This run uses the ASAP7 PDK with modified .lib files. The gates' delay, capacitance and power values were changed, so the results differ from those of the original ASAP7. The other PDK files (.lef, .gds, wire RC) are unchanged.

==> config.mk <==
export PLATFORM = asap7
export DESIGN_NAME = mem_dump_tx
export DESIGN_NICKNAME = d
export VERILOG_FILES = /design/src/rtl/mem_dump_tx.sv
export SDC_FILE = /design/constraint.sdc
export NUM_CORES = 1
export LEC_CHECK = 0
export ABC_AREA = 0
export BUFFER_PORTS_ARGS = -buffer_cell BUFx2_ASAP7_75t_R
export CAP_MARGIN = 20
export CORE_UTILIZATION = 30
export CORNER = TC
export DETAILED_ROUTE_END_ITERATION = 10
export PLACE_DENSITY_LB_ADDON = 0.08
export SLEW_MARGIN = 5
export SYNTH_ARGS = -nofsm -noshare
export SYNTH_HDL_FRONTEND = slang
export SYNTH_SLANG_ARGS = --single-unit
export TC_NLDM_LIB_FILES = /design/modified/asap7sc7p5t_AO_RVT_TT_nldm_211120.lib /design/modified/asap7sc7p5t_INVBUF_RVT_TT_nldm_220122.lib /design/modified/asap7sc7p5t_OA_RVT_TT_nldm_211120.lib /design/modified/asap7sc7p5t_SIMPLE_RVT_TT_nldm_211120.lib /design/modified/asap7sc7p5t_SEQ_RVT_TT_nldm_220123.lib
==> constraint.sdc <==
# times in ps, capacitances in fF
create_clock -name clock -period 520 [get_ports clock]
set_clock_uncertainty 5 [all_clocks]
set_input_delay 104 -clock clock [delete_from_list [all_inputs] [get_ports clock]]
set_output_delay 104 -clock clock [all_outputs]
set_load 1 [all_outputs]
==> src/rtl/mem_dump_tx.sv <==
// Streams a block of 32-bit memory words out of a UART transmitter (8N1),
// little-endian byte order, with early abort and a completion pulse.
module mem_dump_tx #(
  parameter int CLKS_PER_BIT = 87,
  parameter int ADR_W        = 15
) (
  input  logic             clock,
  input  logic             reset,
  input  logic             start,
  input  logic [ADR_W-1:0] base_adr,
  input  logic [ADR_W-1:0] word_cnt,
  input  logic             abort,
  output logic             mem_rd_o,
  output logic [ADR_W-1:0] mem_adr_o,
  input  logic [31:0]      mem_dat_i,
  output logic             tx,
  output logic             busy,
  output logic             done
);

  localparam int CW = (CLKS_PER_BIT > 1) ? $clog2(CLKS_PER_BIT) : 1;
  localparam logic [CW-1:0] BIT_LAST = CW'(CLKS_PER_BIT - 1);

  typedef enum logic [2:0] {
    IDLE,
    READ,
    CAPTURE,
    START,
    DATA,
    STOP
  } state_e;

  state_e           state_q;
  logic [CW-1:0]    timer_q;
  logic [2:0]       bit_idx_q;
  logic [1:0]       byte_idx_q;
  logic [31:0]      word_q;
  logic [ADR_W-1:0] adr_q;
  logic [ADR_W-1:0] rem_q;
  logic             abort_q;
  logic             tx_q;
  logic             busy_q;
  logic             done_q;
  logic             rd_q;

  logic [7:0]       cur_byte_d;
  logic [ADR_W-1:0] adr_inc_d;
  logic [ADR_W-1:0] rem_dec_d;
  logic             bit_end_d;
  logic             abort_d;

  assign cur_byte_d = word_q[{byte_idx_q, 3'b000} +: 8];
  assign adr_inc_d  = adr_q + ADR_W'(1);
  assign rem_dec_d  = rem_q - ADR_W'(1);
  assign bit_end_d  = (timer_q == BIT_LAST);
  assign abort_d    = abort_q | abort;

  // Every output is a flop so tx and the strobes never glitch.
  always_ff @(posedge clock or negedge reset) begin
    if (!reset) begin
      state_q    <= IDLE;
      timer_q    <= '0;
      bit_idx_q  <= '0;
      byte_idx_q <= '0;
      word_q     <= '0;
      adr_q      <= '0;
      rem_q      <= '0;
      abort_q    <= 1'b0;
      tx_q       <= 1'b1;
      busy_q     <= 1'b0;
      done_q     <= 1'b0;
      rd_q       <= 1'b0;
    end else begin
      done_q <= 1'b0;
      rd_q   <= 1'b0;
      case (state_q)
        IDLE: begin
          abort_q <= 1'b0;
          if (start) begin
            if (word_cnt != '0) begin
              adr_q   <= base_adr;
              rem_q   <= word_cnt;
              rd_q    <= 1'b1;
              busy_q  <= 1'b1;
              state_q <= READ;
            end else begin
              done_q <= 1'b1;
            end
          end
        end
        READ: begin
          if (abort) begin
            busy_q  <= 1'b0;
            state_q <= IDLE;
          end else begin
            state_q <= CAPTURE;
          end
        end
        CAPTURE: begin
          if (abort) begin
            busy_q  <= 1'b0;
            state_q <= IDLE;
          end else begin
            word_q     <= mem_dat_i;
            byte_idx_q <= '0;
            timer_q    <= '0;
            tx_q       <= 1'b0;
            state_q    <= START;
          end
        end
        START: begin
          abort_q <= abort_d;
          if (bit_end_d) begin
            timer_q   <= '0;
            bit_idx_q <= '0;
            tx_q      <= cur_byte_d[0];
            state_q   <= DATA;
          end else begin
            timer_q <= timer_q + CW'(1);
          end
        end
        DATA: begin
          abort_q <= abort_d;
          if (bit_end_d) begin
            timer_q <= '0;
            if (bit_idx_q == 3'd7) begin
              tx_q    <= 1'b1;
              state_q <= STOP;
            end else begin
              bit_idx_q <= bit_idx_q + 3'd1;
              tx_q      <= cur_byte_d[bit_idx_q + 3'd1];
            end
          end else begin
            timer_q <= timer_q + CW'(1);
          end
        end
        STOP: begin
          abort_q <= abort_d;
          if (bit_end_d) begin
            timer_q <= '0;
            // An abort arriving on the very last stop cycle still suppresses done.
            if (abort_d) begin
              abort_q <= 1'b0;
              busy_q  <= 1'b0;
              state_q <= IDLE;
            end else if (byte_idx_q != 2'd3) begin
              byte_idx_q <= byte_idx_q + 2'd1;
              tx_q       <= 1'b0;
              state_q    <= START;
            end else begin
              adr_q <= adr_inc_d;
              rem_q <= rem_dec_d;
              if (rem_dec_d != '0) begin
                rd_q    <= 1'b1;
                state_q <= READ;
              end else begin
                done_q  <= 1'b1;
                busy_q  <= 1'b0;
                state_q <= IDLE;
              end
            end
          end else begin
            timer_q <= timer_q + CW'(1);
          end
        end
        default: begin
          busy_q  <= 1'b0;
          tx_q    <= 1'b1;
          state_q <= IDLE;
        end
      endcase
    end
  end

  assign tx        = tx_q;
  assign busy      = busy_q;
  assign done      = done_q;
  assign mem_rd_o  = rd_q;
  assign mem_adr_o = adr_q;

endmodule
==> asap7_excerpts/config.mk <==
# Excerpt of asap7/config.mk
# A value set with ?= is a default, which the design's own settings replace.
export DONT_USE_CELLS          = *x1p*_ASAP7* *xp*_ASAP7*
export DONT_USE_CELLS          += SDF* ICG*
export MIN_ROUTING_LAYER       ?= M2
export MIN_CLK_ROUTING_LAYER   ?= M4
export MAX_ROUTING_LAYER       ?= M7
==> asap7_excerpts/tech.lef <==
# Excerpt of asap7/lef/asap7_tech_1x_201209.lef
LAYER M1
  TYPE ROUTING ;
  DIRECTION VERTICAL ;
  PITCH 0.036 ;
  WIDTH 0.018 ;
END M1
LAYER M2
  TYPE ROUTING ;
  DIRECTION HORIZONTAL ;
  WIDTH 0.018 ;
  PITCH 0.045 0.036 ;
END M2
LAYER M3
  TYPE ROUTING ;
  DIRECTION VERTICAL ;
  PITCH 0.036 ;
  WIDTH 0.018 ;
END M3
LAYER M4
  TYPE ROUTING ;
  DIRECTION HORIZONTAL ;
  PITCH 0.048 ;
  WIDTH 0.024 ;
END M4
LAYER M5
  TYPE ROUTING ;
  DIRECTION VERTICAL ;
  PITCH 0.048 ;
  WIDTH 0.024 ;
END M5
LAYER M6
  TYPE ROUTING ;
  DIRECTION HORIZONTAL ;
  PITCH 0.064 ;
  WIDTH 0.032 ;
END M6
LAYER M7
  TYPE ROUTING ;
  DIRECTION VERTICAL ;
  PITCH 0.064 ;
  WIDTH 0.032 ;
  TYPE ROUTING ;
  DIRECTION VERTICAL ;
END M7
# Excerpt of asap7/lef/asap7sc7p5t_28_R_1x_220121a.lef
SITE asap7sc7p5t
  CLASS CORE ;
  SIZE 0.054 BY 0.270 ;
END asap7sc7p5t
==> asap7_excerpts/setRC.tcl <==
# Excerpt of asap7/setRC.tcl
# kohm/um and fF/um, for estimates until the routed wires are extracted.
set_layer_rc -layer M2 -resistance 4.62311E-02 -capacitance 1.84542E-01
set_layer_rc -layer M3 -resistance 3.63251E-02 -capacitance 1.53955E-01
set_layer_rc -layer M4 -resistance 2.03083E-02 -capacitance 1.89434E-01
set_layer_rc -layer M5 -resistance 1.93005E-02 -capacitance 1.71593E-01
set_layer_rc -layer M6 -resistance 1.18619E-02 -capacitance 1.76146E-01
set_layer_rc -layer M7 -resistance 1.25311E-02 -capacitance 1.47030E-01
set_wire_rc -signal -resistance 3.23151E-02 -capacitance 1.73323E-01
set_wire_rc -clock -resistance 5.13971E-02 -capacitance 1.44549E-01
==> asap7_excerpts/modified/cells.lib <==
/* modified .lib (not the original values) */
/* An excerpt, not the whole library; the values are the modified ones that the flow read. Cells:
   for some kinds of gate, the type with the most instances after synthesis (run 1). Some cells of
   the worst setup path after layout (run 1) are included. Some of that path's arcs have their delay
   table, with only the index points near the path's slews and loads. Of an arc's conditions, only
   those that set its delay on the path are kept. The other tables are samples, cut to their first
   index points. All files have the units and conditions of the first. Other cells, attributes and
   tables are omitted. */
/* /design/modified/asap7sc7p5t_AO_RVT_TT_nldm_211120.lib (modified) */
library (asap7sc7p5t_AO_RVT_TT_nldm_211120) {
  delay_model : table_lookup;
  capacitive_load_unit (1,ff);
  leakage_power_unit : "1pW";
  time_unit : "1ps";
  voltage_unit : "1V";
  nom_voltage : 0.7;
  lu_table_template (delay_template_7x7_x1) {
    variable_1 : input_net_transition;
    variable_2 : total_output_net_capacitance;
  }
  power_lut_template (power_template_7x7_x1) {
    variable_1 : input_transition_time;
    variable_2 : total_output_net_capacitance;
  }
  cell (AO21x1_ASAP7_75t_R) {
    area : 0.08748;
    leakage_power () {
      value : 55.8132;
    }
    pin (Y) {
      direction : output;
      function : "(A1 * A2) + (B)";
      internal_power () {
        related_pin : "B";
        when : "(!A1 * !A2)";
        rise_power (power_template_7x7_x1) {
          index_1 ("5, 10");
          index_2 ("0.72, 1.44");
          values ( \
            "0.0788362, 0.0819983", \
            "0.0755914, 0.0785749" \
          );
        }
      }
    }
    pin (A1) {
      direction : input;
      capacitance : 0.467061;
    }
    pin (A2) {
      direction : input;
      capacitance : 0.478817;
    }
    pin (B) {
      direction : input;
      capacitance : 0.479419;
    }
  }
  cell (AO22x1_ASAP7_75t_R) {
    area : 0.13122;
    pin (Y) {
      direction : output;
      function : "(A1 * A2) + (B1 * B2)";
      timing () {
        related_pin : "A1";
        timing_sense : positive_unate;
        timing_type : combinational;
        when : "(A2 * !B1 * B2)";
        cell_rise (delay_template_7x7_x1) {
          index_1 ("40, 80");
          index_2 ("0.72, 1.44, 2.88");
          values ( \
            "42.4226, 47.8029, 57.2114", \
            "51.3891, 56.94, 66.5037" \
          );
        }
      }
    }
    pin (A1) {
      direction : input;
      capacitance : 0.31356;
    }
    pin (A2) {
      direction : input;
      capacitance : 0.343204;
    }
    pin (B1) {
      direction : input;
      capacitance : 0.333423;
    }
    pin (B2) {
      direction : input;
      capacitance : 0.355691;
    }
  }
}
/* /design/modified/asap7sc7p5t_INVBUF_RVT_TT_nldm_220122.lib (modified) */
library (asap7sc7p5t_INVBUF_RVT_TT_nldm_211120) {
  lu_table_template (delay_template_7x7_x1) {
    variable_1 : input_net_transition;
    variable_2 : total_output_net_capacitance;
  }
  cell (BUFx2_ASAP7_75t_R) {
    area : 0.0729;
    leakage_power () {
      value : 73.67;
    }
    pin (Y) {
      direction : output;
      function : "A";
    }
    pin (A) {
      direction : input;
      capacitance : 0.518251;
    }
  }
  cell (BUFx3_ASAP7_75t_R) {
    area : 0.08748;
    pin (Y) {
      direction : output;
      function : "A";
      timing () {
        related_pin : "A";
        timing_sense : positive_unate;
        timing_type : combinational;
        cell_rise (delay_template_7x7_x1) {
          index_1 ("20, 40, 80");
          index_2 ("5.76, 11.52, 23.04");
          values ( \
            "33.7013, 43.4515, 62.6604", \
            "40.4119, 50.285, 69.4734", \
            "49.4476, 59.3284, 78.5525" \
          );
        }
      }
    }
    pin (A) {
      direction : input;
      capacitance : 0.610702;
    }
  }
  cell (INVx1_ASAP7_75t_R) {
    area : 0.04374;
    leakage_power () {
      value : 31.2069;
    }
    pin (Y) {
      direction : output;
      function : "!A";
      timing () {
        related_pin : "A";
        timing_sense : negative_unate;
        timing_type : combinational;
        cell_rise (delay_template_7x7_x1) {
          index_1 ("5, 10");
          index_2 ("0.72, 1.44, 2.88");
          values ( \
            "8.70301, 12.4, 19.6251", \
            "10.9612, 14.636, 21.8143" \
          );
        }
      }
    }
    pin (A) {
      direction : input;
      capacitance : 0.607529;
    }
  }
}
/* /design/modified/asap7sc7p5t_OA_RVT_TT_nldm_211120.lib (modified) */
library (asap7sc7p5t_OA_RVT_TT_nldm_211120) {
  lu_table_template (delay_template_7x7_x1) {
    variable_1 : input_net_transition;
    variable_2 : total_output_net_capacitance;
  }
  cell (OA21x2_ASAP7_75t_R) {
    area : 0.10206;
    leakage_power () {
      value : 115.584;
    }
    pin (Y) {
      direction : output;
      function : "(A1 * B) + (A2 * B)";
    }
    pin (A1) {
      direction : input;
      capacitance : 0.532497;
    }
    pin (A2) {
      direction : input;
      capacitance : 0.561495;
    }
    pin (B) {
      direction : input;
      capacitance : 0.549748;
    }
  }
  cell (OA22x2_ASAP7_75t_R) {
    area : 0.1458;
    pin (Y) {
      direction : output;
      function : "(A1 * B1) + (A1 * B2) + (A2 * B1) + (A2 * B2)";
      timing () {
        related_pin : "B2";
        timing_sense : positive_unate;
        timing_type : combinational;
        when : "(A1 * !A2 * !B1)";
        cell_rise (delay_template_7x7_x1) {
          index_1 ("20, 40");
          index_2 ("5.76, 11.52, 23.04, 46.08");
          values ( \
            "41.9258, 55.8106, 82.8545, 136.64", \
            "46.8492, 60.7686, 87.859, 141.588" \
          );
        }
      }
    }
    pin (A1) {
      direction : input;
      capacitance : 0.525346;
    }
    pin (A2) {
      direction : input;
      capacitance : 0.562428;
    }
    pin (B1) {
      direction : input;
      capacitance : 0.480146;
    }
    pin (B2) {
      direction : input;
      capacitance : 0.532473;
    }
  }
}
/* /design/modified/asap7sc7p5t_SIMPLE_RVT_TT_nldm_211120.lib (modified) */
library (asap7sc7p5t_SIMPLE_RVT_TT_nldm_211120) {
  lu_table_template (delay_template_7x7_x1) {
    variable_1 : input_net_transition;
    variable_2 : total_output_net_capacitance;
  }
  power_lut_template (power_template_7x7_x1) {
    variable_1 : input_transition_time;
    variable_2 : total_output_net_capacitance;
  }
  cell (AND2x4_ASAP7_75t_R) {
    area : 0.1458;
    pin (Y) {
      direction : output;
      function : "(A * B)";
      timing () {
        related_pin : "B";
        timing_sense : positive_unate;
        timing_type : combinational;
        cell_rise (delay_template_7x7_x1) {
          index_1 ("20, 40");
          index_2 ("2.88, 5.76");
          values ( \
            "35.0656, 40.4223", \
            "42.4089, 47.8997" \
          );
        }
      }
    }
    pin (A) {
      direction : input;
      capacitance : 1.15579;
    }
    pin (B) {
      direction : input;
      capacitance : 1.11465;
    }
  }
  cell (AND3x1_ASAP7_75t_R) {
    area : 0.08748;
    leakage_power () {
      value : 52.3952;
    }
    pin (Y) {
      direction : output;
      function : "(A * B * C)";
      internal_power () {
        related_pin : "C";
        rise_power (power_template_7x7_x1) {
          index_1 ("5, 10, 20");
          index_2 ("0.72, 1.44");
          values ( \
            "0.0740353, 0.0772649", \
            "0.0716008, 0.0746823", \
            "0.0680116, 0.0708074" \
          );
        }
      }
    }
    pin (A) {
      direction : input;
      capacitance : 0.666423;
    }
    pin (B) {
      direction : input;
      capacitance : 0.624907;
    }
    pin (C) {
      direction : input;
      capacitance : 0.624088;
    }
  }
  cell (MAJx2_ASAP7_75t_R) {
    area : 0.13122;
    leakage_power () {
      value : 163.212;
    }
    pin (Y) {
      direction : output;
      function : "(A * B) + (A * C) + (B * C)";
      timing () {
        related_pin : "A";
        timing_sense : positive_unate;
        timing_type : combinational;
        cell_rise (delay_template_7x7_x1) {
          index_1 ("5, 10, 20");
          index_2 ("1.44, 2.88, 5.76");
          values ( \
            "22.0246, 25.9328, 32.5686", \
            "23.5238, 27.4242, 34.0597", \
            "26.8114, 30.6965, 37.3312" \
          );
        }
      }
    }
    pin (A) {
      direction : input;
      capacitance : 0.681285;
    }
    pin (B) {
      direction : input;
      capacitance : 1.28559;
    }
    pin (C) {
      direction : input;
      capacitance : 1.09327;
    }
  }
  cell (NAND2x1_ASAP7_75t_R) {
    area : 0.08748;
    leakage_power () {
      value : 83.0243;
    }
    pin (Y) {
      direction : output;
      function : "(!A) + (!B)";
      timing () {
        related_pin : "A";
        timing_sense : negative_unate;
        timing_type : combinational;
        cell_rise (delay_template_7x7_x1) {
          index_1 ("5, 10");
          index_2 ("0.72, 1.44");
          values ( \
            "9.54693, 12.274", \
            "11.1251, 13.9417" \
          );
        }
      }
    }
    pin (A) {
      direction : input;
      capacitance : 0.960478;
    }
    pin (B) {
      direction : input;
      capacitance : 0.960621;
    }
  }
  cell (NOR2x1_ASAP7_75t_R) {
    area : 0.08748;
    leakage_power () {
      value : 52.5202;
    }
    pin (Y) {
      direction : output;
      function : "(!A * !B)";
    }
    pin (A) {
      direction : input;
      capacitance : 1.02139;
    }
    pin (B) {
      direction : input;
      capacitance : 1.03752;
    }
  }
  cell (NOR2x2_ASAP7_75t_R) {
    area : 0.1458;
    pin (Y) {
      direction : output;
      function : "(!A * !B)";
      timing () {
        related_pin : "B";
        timing_sense : negative_unate;
        timing_type : combinational;
        cell_rise (delay_template_7x7_x1) {
          index_1 ("80, 160, 320");
          index_2 ("1.44, 2.88, 5.76");
          values ( \
            "20.9159, 27.5927, 38.1356", \
            "26.5478, 35.4843, 49.5032", \
            "33.4101, 45.1093, 63.9915" \
          );
        }
      }
    }
    pin (A) {
      direction : input;
      capacitance : 1.96941;
    }
    pin (B) {
      direction : input;
      capacitance : 2.09185;
    }
  }
  cell (OR3x1_ASAP7_75t_R) {
    area : 0.08748;
    leakage_power () {
      value : 71.1263;
    }
    pin (Y) {
      direction : output;
      function : "(A) + (B) + (C)";
      timing () {
        related_pin : "A";
        timing_sense : positive_unate;
        timing_type : combinational;
        cell_rise (delay_template_7x7_x1) {
          index_1 ("5, 10");
          index_2 ("0.72, 1.44, 2.88");
          values ( \
            "12.6395, 15.5467, 21.0717", \
            "14.2314, 17.1332, 22.6668" \
          );
        }
      }
    }
    pin (A) {
      direction : input;
      capacitance : 0.567849;
    }
    pin (B) {
      direction : input;
      capacitance : 0.53094;
    }
    pin (C) {
      direction : input;
      capacitance : 0.531214;
    }
  }
  cell (TIEHIx1_ASAP7_75t_R) {
    area : 0.04374;
    leakage_power () {
      value : 0.543636;
    }
    pin (H) {
      direction : output;
      function : "1";
    }
  }
  cell (XNOR2x2_ASAP7_75t_R) {
    area : 0.16038;
    leakage_power () {
      value : 120.634;
    }
    pin (Y) {
      direction : output;
      function : "(A * B) + (!A * !B)";
      timing () {
        related_pin : "A";
        timing_sense : positive_unate;
        timing_type : combinational;
        when : "B";
        cell_rise (delay_template_7x7_x1) {
          index_1 ("5, 10, 20");
          index_2 ("1.44, 2.88, 5.76");
          values ( \
            "35.974, 42.0451, 52.4712", \
            "37.8707, 43.9411, 54.3692", \
            "41.5639, 47.6141, 58.0035" \
          );
        }
      }
    }
    pin (A) {
      direction : input;
      capacitance : 0.84621;
    }
    pin (B) {
      direction : input;
      capacitance : 0.818103;
    }
  }
}
/* /design/modified/asap7sc7p5t_SEQ_RVT_TT_nldm_220123.lib (modified) */
library (asap7sc7p5t_SEQ_RVT_TT_nldm_220123) {
  lu_table_template (delay_template_7x7) {
    variable_1 : input_net_transition;
    variable_2 : total_output_net_capacitance;
  }
  power_lut_template (passive_power_template_7x1) {
    variable_1 : input_transition_time;
  }
  cell (DFFASRHQNx1_ASAP7_75t_R) {
    area : 0.37908;
    leakage_power () {
      value : 167.362;
    }
    pin (QN) {
      direction : output;
      function : "IQN";
      timing () {
        related_pin : "CLK";
        timing_sense : non_unate;
        timing_type : rising_edge;
        cell_fall (delay_template_7x7) {
          index_1 ("10, 20, 40, 80");
          index_2 ("2.88, 5.76, 11.52");
          values ( \
            "99.2814, 118.619, 149.751", \
            "104.121, 123.462, 154.597", \
            "112.282, 131.63, 162.786", \
            "124.12, 143.473, 174.635" \
          );
        }
      }
    }
    pin (CLK) {
      direction : input;
      capacitance : 0.370319;
      internal_power () {
        when : "(!D * !RESETN * !SETN * !QN)";
        rise_power (passive_power_template_7x1) {
          index_1 ("5, 10, 20");
          values ( \
            "0.280365, 0.277313, 0.272189" \
          );
        }
      }
    }
    pin (D) {
      direction : input;
      capacitance : 0.449343;
    }
    pin (RESETN) {
      direction : input;
      capacitance : 0.591832;
    }
    pin (SETN) {
      direction : input;
      capacitance : 0.86356;
    }
    ff (IQN,IQNN) {
      clear : "!SETN";
      clocked_on : "CLK";
      next_state : "!D";
      preset : "!RESETN";
    }
  }
}
Results with the modified .lib:
Cells and area after synthesis (run 1), for the excerpt's cell types
Cells by type: DFFASRHQNx1 (count 82, area of all instances 31.085 um^2); AO21x1 (count 78, area of all instances 6.823 um^2); INVx1 (count 62, area of all instances 2.712 um^2); AND3x1 (count 40, area of all instances 3.499 um^2); NAND2x1 (count 34, area of all instances 2.974 um^2); NOR2x1 (count 29, area of all instances 2.537 um^2); OA21x2 (count 27, area of all instances 2.756 um^2); BUFx2 (count 27, area of all instances 1.968 um^2); OR3x1 (count 20, area of all instances 1.750 um^2); AO22x1 (count 15, area of all instances 1.968 um^2); XNOR2x2 (count 6, area of all instances 0.962 um^2); BUFx3 (count 3, area of all instances 0.262 um^2); AND2x4 (count 2, area of all instances 0.292 um^2); NOR2x2 (count 1, area of all instances 0.146 um^2); OA22x2 (count 1, area of all instances 0.146 um^2); MAJx2 (count 1, area of all instances 0.131 um^2); TIEHIx1 (count 1, area of all instances 0.044 um^2); other types (21) (count 121, area of all instances 13.924 um^2); all cells (count 550, area of all instances 73.979 um^2).

Slew, load and delay along the final worst setup path (run 1)
With extracted wires. A load is pins plus wire; the timer also models wire resistance, so a delay can differ from the table's value at that load.

Path kind: register to register. Launch clock arrival: 81.7 ps.

Arcs: DFFASRHQNx1 (timing arc CLK->QN, transitions rise->fall, wire delay to the input 0.0 ps, input slew 30.3 ps, fanout 8, load capacitance 6.95 fF, arc delay 133.9 ps); NOR2x2 (timing arc B->Y, transitions fall->rise, wire delay to the input 0.4 ps, input slew 94.9 ps, fanout 7, load capacitance 5.49 fF, arc delay 38.9 ps); AND4x2 (timing arc D->Y, transitions rise->rise, wire delay to the input 0.3 ps, input slew 50.2 ps, fanout 3, load capacitance 2.33 fF, arc delay 67.7 ps); AND2x4 (timing arc B->Y, transitions rise->rise, wire delay to the input 0.1 ps, input slew 32.9 ps, fanout 4, load capacitance 3.39 fF, arc delay 40.7 ps); OA22x2 (timing arc B2->Y, transitions rise->rise, wire delay to the input 0.2 ps, input slew 20.3 ps, fanout 17, load capacitance 12.79 fF, arc delay 57.3 ps); BUFx3 (timing arc A->Y, transitions rise->rise, wire delay to the input 2.0 ps, input slew 76.0 ps, fanout 15, load capacitance 10.02 fF, arc delay 54.8 ps); AO22x1 (timing arc A1->Y, transitions rise->rise, wire delay to the input 2.4 ps, input slew 46.2 ps, fanout 1, load capacitance 0.78 fF, arc delay 44.2 ps).

Data arrival time: 524.8 ps. Required time: 573.3 ps. Slack: 48.5 ps.

Results with the modified .lib:
==> metrics list, run 1 <==
- Run status: completed
- After synthesis, the largest area contributor takes up 42.0% of total cell area.
- Data on the critical path is required at its endpoint by 573 ps.
- Cells after Synth: 550
* Clock slew seen by the registers of the worst setup and hold paths: 33 ps
- Most common library cells after synthesis: 82 x DFFASRHQNx1_ASAP7_75t_R, 78 x AO21x1_ASAP7_75t_R, 62 x INVx1_ASAP7_75t_R
* Worst reg-to-reg path cell count: 6
- The clock passes through at most 2 buffers.
* Timing-limited maximum frequency: 2120 MHz
- Critical Path Fanout Max: 17
- Diodes inserted: 0
- Max-slew violations: 0
- Clock tree from TritonCTS: done
* Fraction of final layout cells with drive strength greater than 1: 29.4%
* Power per unit of standard cell area: 10600 nW/um^2
- Number of distinct library cells after synthesis: 38
* Worst endpoint data arrival time: 525 ps
- Synthesis inferred 82 register bits.
- Main combinational cell family by area after synthesis: compound AO/OA/AOI/OAI gates
* Yosys warnings: 1
* Cts repair resizes: 0
- Most instantiated library cell after synthesis: DFFASRHQNx1_ASAP7_75t_R
* Nets: 775
* Post-synthesis share of cell area spent on xor and xnor gates: 2.19%
* GR Util All Layers: 6.81%
- Start-to-end type of the worst setup path: register to register
- Number of buffers inserted by hold repair at cts: 0
- Final hold violations: 0
* Number of cells in the design after placement: 812
* Headroom to the max-slew limit: 51.4%
- Final-layout fill cell count: 1276
- Highest ir drop seen on vdd: 2.69 mV
- Once the clock tree was built, the setup fixing pass inserted 0 buffers.
- CORE AREA: 241 um^2
- Remaining Overflow, GRT: 0
* List of cells traversed by the critical path: NOR2x2 > AND4x2 > AND2x4 > OA22x2 > BUFx3 > AO22x1
* Final worst path period need: 472 ps
- The largest single stage delay on the critical path is 134 ps.
- Summed over all cells, the static leakage comes to 34.4 nW.
- The initial utilization of the core area, before any placement, comes to 30.7%.
- Chip height: 17.7 um
- Final setup vio count: 0
* Total length of routed wires: 1.76 mm
- Die ar.: 313 um^2
- Routability-driven placement finished with a final weighted congestion of 0.543.
* Kind of start point of the critical path: register
* Synthesis-to-layout area growth: 18.9%
- Synthesized area divided by synthesized cell count: 0.135 um^2
- After detailed routing, the number of remaining DRC violations is 0.
- Max_cap viols: 0
* Async set-reset flop share out of synthesis: 100%
- Pin count of the biggest net entering global routing: 46
* Commonest register cell after synthesis: DFFASRHQNx1_ASAP7_75t_R
* Main area contributors after synthesis: DFFASRHQNx1_ASAP7_75t_R 42%, AO21x1_ASAP7_75t_R 9.2%, AND3x1_ASAP7_75t_R 4.7%, NAND2x1_ASAP7_75t_R 4.0%, OA21x2_ASAP7_75t_R 3.7%
* Wire length of the first global-routing pass: 2.80 mm
- Summing the areas of all fa, ha and maj instances in the mapped netlist gives 0.177% of the synthesized area.
- The worst setup path is captured at a register.
- Average vias per placed instance: 6.85
- In this run the cell area of the synthesized design comes to 74.0 um^2.
- I/O pins: 85
- Detailed routing inserted a total of 5672 vias.
* Class of the worst hold path: input pin to async pin
- Final antenna-violating net count: 0
- Max H-tree Level: 3
- Horizontal extent of the die: 17.7 um
* Origin of the critical flop-to-flop path: state_q[2]
- The number of global-route vias before repair was 5403.
- Sequential cells were found to cover 42.0% of the synthesized design area.
* Total half-perimeter wirelength after legalization and detailed placement: 1.27 mm
- Setup repair after global routing left no endpoint under its margin.
- Pre-Repair DR Iteration Count: 3
* Clock Root Buffer: BUFx4_ASAP7_75t_R
- Finished Layout Cells: 828
- The number of buffers and inverters on the critical path is 1.
- The detailed router finished its first iteration with 130 violations.
* Final Cycle Share: 90.7%
* Cell type with the largest total area after synthesis: DFFASRHQNx1_ASAP7_75t_R
* Site Rows: 57
- Summed over all failing endpoints, the final setup total negative slack is 0 ps.
- Clock sink count: 82
- Cell type group with the largest total delay on the critical path: simple AND/OR/NAND/NOR gates
- In this run, CTS created clock tree buffers numbering 9.
- The synthesized netlist devotes 25.7% of its cell area to compound gates.
- The slowest stage of the critical path is the DFFASRHQNx1_ASAP7_75t_R cell.
* Worst reg2reg endpoint: mem_adr_o[9]
- After detailed routing, the average wire length per cell comes to 2.12 um.
* R2r setup slk: 48 ps
- In this run the tool buffered the top-level ports with 84 buffer cells.
- Transition at the pin with the smallest max-transition slack: 156 ps
- Area share of and/or/nand/nor cells after synthesis: 22.0%
- The clock reaches the later pin of the worst-skew pair after 83 ps.
worst max-delay path by stage:
stage	slack, ps	start	cells past startpoint	endpoint
3_5_place_dp	50	state_q[2]	6	mem_adr_o[5]
3_3_place_gp	58	state_q[2]	6	mem_adr_o[7]
4_1_cts	50	state_q[2]	6	mem_adr_o[5]
6_report	48	state_q[2]	6	mem_adr_o[9]
5_1_grt	36	state_q[2]	6	mem_adr_o[9]
2_1_floorplan	89	rem_q[0]	6	busy
area by class of cell:
type                       instances  area [um^2]  area share [%]
multi-input combinational        369         37.1            42.2
clock inverter                     4        0.350           0.398
timing repair buffer             103         8.09            9.20
clock buffer                      12         1.71            1.94
tap                              114         3.32            3.78
sequential                        82         31.1            35.3
tie                               82         3.59            4.08
inverter                          62         2.71            3.08
metal layers:
layer | wire [um] | share of wire [%] | track usage, %
M7 | 0 | 0 | 0
M5 | 50 | 2.8 | 2.10
M3 | 846 | 48 | 13.3
M6 | 0 | 0 | 0
M2 | 762 | 43 | 16.4
M4 | 96 | 5.5 | 1.56
cells by family after synthesis:
group,Yosys count
adder cells (fa/ha/maj),1
AO/OA/AOI/OAI,180
XOR/XNOR,10
other,1
AND/OR/NAND/NOR,178
buffers and inverters,98
flip-flops,82
through the flow:
| step | setup slack [ps] | hold WS [ps] | total power, mW | instance area (um^2) | util [%] |
|---|---|---|---|---|---|
| 2_1_floorplan | 88.7 | 60.6 | 0.751 | 77.5 | - |
| 3_3_place_gp | 57.7 | 89.3 | 0.826 | 85.9 | 35.6 |
| 3_5_place_dp | 50.1 | 88.5 | 0.828 | 85.9 | 35.6 |
| 4_1_cts | 50.1 | 20.0 | 0.944 | 87.9 | 36.5 |
| 5_1_grt | 35.9 | 19.1 | 0.981 | 87.9 | 36.5 |
| 6_report | 48.5 | 18.6 | 0.936 | 87.9 | 36.5 |
cell usage in the layout (no fill, tap or decap), types with 7 or more instances in the layout:
master / netlist / routed
BUFx2_ASAP7_75t_R: 27 / 83
DFFASRHQNx1_ASAP7_75t_R: 82 / 82
TIEHIx1_ASAP7_75t_R: 1 / 82
AO21x1_ASAP7_75t_R: 78 / 78
INVx1_ASAP7_75t_R: 62 / 62
AND3x1_ASAP7_75t_R: 40 / 40
NAND2x1_ASAP7_75t_R: 34 / 34
NOR2x1_ASAP7_75t_R: 29 / 29
OA21x2_ASAP7_75t_R: 27 / 27
OA211x2_ASAP7_75t_R: 21 / 21
OR3x1_ASAP7_75t_R: 20 / 20
AND2x2_ASAP7_75t_R: 19 / 19
AO22x1_ASAP7_75t_R: 15 / 15
BUFx3_ASAP7_75t_R: 3 / 15
AND4x1_ASAP7_75t_R: 11 / 11
AOI21x1_ASAP7_75t_R: 10 / 10
BUFx4_ASAP7_75t_R: 0 / 9
OAI22x1_ASAP7_75t_R: 8 / 8
OAI21x1_ASAP7_75t_R: 7 / 7
power by group:
group	switching, mW	internal (mW)	leakage [nW]
combinational	0.227	0.203	24.8
clock	0.0652	0.0521	1.49
sequential	0.0823	0.306	8.11
total	0.374	0.562	34.4
state kept, by name (all words and copies together) (netlist names), 2 cells and up:
signal,flops
bit_idx_q,3
byte_idx_q,2
mem_adr_o,15
rem_q,15
state_q,3
timer_q,7
word_q,32
Power figures use the tool's default switching activity.
==> run 2: changes to the inputs <==
--- a/config.mk
+++ b/config.mk
@@ -10,6 +10,7 @@
 export CAP_MARGIN = 20
 export CORE_UTILIZATION = 30
 export CORNER = TC
+export CTS_BUF_LIST = BUFx8_ASAP7_75t_R
 export DETAILED_ROUTE_END_ITERATION = 10
 export PLACE_DENSITY_LB_ADDON = 0.08
 export SLEW_MARGIN = 5
Results with the modified .lib:
==> run 2 against run 1 <==
Effect of this change: global-route usage stayed put; register-to-register slack better by 3 ps; sequential power hardly changed; fmax is 0.59% higher; clock power hardly changed; die area stayed put; first-iteration DRC count is 12% lower; critical path type unchanged.
==> metrics list, run 2 (synthesized netlist as in run 1, its figures left out) <==
- The M2 routing resource usage after global routing was 16.4% (unchanged).
* Via count of the routed design: 5680 (was 5672)
- Run status: completed (unchanged).
- The portion of total power attributed to combinational logic is 45.8% (was 45.9%).
- Inserted Clock Buffers: 9 (unchanged)
- The capturing instance or port of the critical path was mem_adr_o[9] (unchanged).
- Final setup vio count: 0 (unchanged)
- Pre-Repair DR Iteration Count: 3 (unchanged)
* Kind of start point of the critical path: register (unchanged)
* Final worst path period need: 469 ps (was 472 ps)
- Remaining Overflow, GRT: 0 (unchanged)
- Worst Setup Slack, final: 51.2 ps (was 48.5 ps)
- The number of failing hold endpoints at the final stage came to 0 (unchanged).
- The number of fillers in the final layout came to 1280 (was 1276).
* Power per unit of standard cell area: 10700 nW/um^2 (was 10600 nW/um^2)
* Clock Root Buffer: BUFx8_ASAP7_75t_R (was BUFx4_ASAP7_75t_R)
- The area enclosed by the die boundary was 313 um^2 (unchanged).
- Most used cells in the layout excluding fill and tap cells: 83 x BUFx2_ASAP7_75t_R, 82 x DFFASRHQNx1_ASAP7_75t_R, 82 x TIEHIx1_ASAP7_75t_R (unchanged).
- The number of nets in the layout was 775 (unchanged).
- Clock slew seen by the registers of the worst setup and hold paths: 22 ps (was 33 ps)
* Critical Path Fanout Max: 17 (unchanged)
- Most common library cell in the layout ignoring fill and taps: BUFx2_ASAP7_75t_R (unchanged)
- Pre-CTS setup slack: 50.1 ps (unchanged)
- Share of power burned in registers: 41.5% (about the same)
* GR Util All Layers: 6.81% (unchanged)
- The sum of routed wire length over all layers was 1.75 mm (was 1.76 mm).
* Net switching share of the total power: 40.1% (was 40.0%)
- Largest reg by FF count: word_q (unchanged)
* Via count of the first global-routing pass: 5411 (was 5403)
- The fraction of power consumed by the clock network was 12.7% (was 12.5%).
* Beginning of the critical path: state_q[2] (unchanged)
- Worst reg-to-reg path cell count: 6 (unchanged)
- Wire length of the first global-routing pass: 2.80 mm (about the same)
* Starting density of the core: 30.7% (unchanged)
- Setup repair after global routing missed its margin: false (unchanged)
* Start-to-end type of the worst setup path: register to register (unchanged)
- The later-pin clock latency in the skew report was 70 ps (was 83 ps).
* Number of flip-flops in the largest register: 32 (unchanged)
- I/O pins: 85 (unchanged)
* Max H-tree Level: 3 (unchanged)
* Class of the worst hold path: input pin to async pin (unchanged)
- The tightest slew margin relative to the limit came to 51.3% (was 51.4%).
* Register area: 31.1 um^2 (unchanged)
* I/O Buffers: 84 (unchanged)
- CORE AREA: 241 um^2 (unchanged)
- R2r setup slk: 51 ps (was 48 ps)
- The die extent in y came to 17.7 um (unchanged).
* Worst endpoint data arrival time: 509 ps (was 525 ps)
- The capture instance of the worst register-to-register path was mem_adr_o[9] (unchanged).
* Routed wire per std cell: 2.12 um (about the same)
- GR M3 Demand/Resource: 13.4% (was 13.3%)
- Horizontal extent of the die: 17.7 um (unchanged)
* Timing-limited maximum frequency: 2130 MHz (was 2120 MHz)
- Synthesis-to-layout area growth: 19.0% (was 18.9%)
- The multi-input logic area is 37.1 um^2 (unchanged).
* Setup repair bufs after CTS: 0 (unchanged)
- Final antenna-violating net count: 0 (unchanged)
- Fraction of final layout cells with drive strength greater than 1: 29.4% (unchanged)
- The data required time of the worst path came to 560 ps (was 573 ps).
- The internal power was 0.562 mW (about the same).
- Switching pwr: 0.377 mW (was 0.374 mW)
* Max_cap viols: 0 (unchanged)
- Clock sink count: 82 (unchanged)
- Critical path endpoint category: register (unchanged)
- The most used routing layer is M2 (unchanged).
- The M4 usage in global routing was 1.60% (was 1.56%).
- The count of cells resized by post-cts repair was 0 (unchanged).
- The final weighted congestion in routability-driven placement came to 0.543 (unchanged).
* Iteration-0 DRC count of the detailed router: 114 (was 130)
- The diode insertion count for antenna repair was 0 (unchanged).
* Final Cycle Share: 90.1% (was 90.7%)
- The worst flop-to-flop path startpoint was state_q[2] (unchanged).
- Total half-perimeter wirelength after legalization and detailed placement: 1.27 mm (unchanged)
- The clock tree from TritonCTS is done (unchanged).
- The vias per cell is 6.86 (was 6.85).
- The transition time of the tightest slew-check pin came to 156 ps (about the same).
- The maximum number of pins on one net before global-route repair was 46 (unchanged).
* Highest ir drop seen on vdd: 2.39 mV (was 2.69 mV)
* Site Rows: 57 (unchanged)
* Aggregate negative setup slack: 0 ps (unchanged)
- DRC viols: 0 (unchanged)
- Largest buffer count on any clock path: 2 (unchanged)
- Max-slew violations: 0 (unchanged)
* Number of buffers inserted by hold repair at cts: 0 (unchanged)
- The leakage power came to 34.5 nW (was 34.4 nW).
-- run 2: layout make-up --
class                   instances  area share [%]
well taps                     114            3.78
clock inverters                 7           0.662
inverters                      62            3.08
repair buffers                103            9.19
multi-input cells             369            42.1
flip-flops and latches         82            35.3
tie cells                      82            4.07
clock buffers                   9            1.79
-- run 2: worst max-delay path, cell delays in order (launching register included) --
cell and delay (ps):
DFFASRHQNx1_ASAP7_75t_R 130, NOR2x2_ASAP7_75t_R 39, AND4x2_ASAP7_75t_R 68, AND2x4_ASAP7_75t_R 41
OA22x2_ASAP7_75t_R 58, BUFx3_ASAP7_75t_R 55, AO22x1_ASAP7_75t_R 44
-- run 2: layer usage --
metal | routed length, um | part of all wire, %
M2 | 758 | 43
M3 | 846 | 48
M4 | 98 | 5.6
M5 | 49 | 2.8
M6 | 0 | 0
M7 | 0 | 0
-- run 2: metrics by stage --
stage / std cells / util [%] / power (mW) / hold WS, ps / area (um^2)
after floorplan: 631 / - / 0.751 / 60.6 / 77.5
after global placement: 812 / 35.6 / 0.826 / 89.3 / 85.9
after CTS: 828 / 36.5 / 0.947 / 36.9 / 88.0
final: 828 / 36.5 / 0.939 / 34.2 / 88.0
after global routing: 828 / 36.5 / 0.984 / 36.5 / 88.0
after detailed placement: 812 / 35.6 / 0.828 / 88.5 / 85.9
-- run 2: power by group through the flow --
stage | logic (mW) | registers (mW) | clock network [mW]
floorplan | 0.373 | 0.378 | 0
detailed placement | 0.431 | 0.396 | 0
CTS | 0.433 | 0.391 | 0.122
global route | 0.459 | 0.397 | 0.128
finish | 0.430 | 0.390 | 0.119
global placement | 0.430 | 0.396 | 0
-- run 2: worst min path at each step --
stage / start / endpoint / slack [ps] / cells past startpoint
after floorplan: reset / tx / 61 / 0
after global placement: rem_q[13] / rem_q[13] / 89 / 1
after detailed placement: rem_q[13] / rem_q[13] / 89 / 1
after CTS: reset / rem_q[12] / 37 / 1
after global routing: reset / rem_q[12] / 36 / 1
final: reset / rem_q[12] / 34 / 1
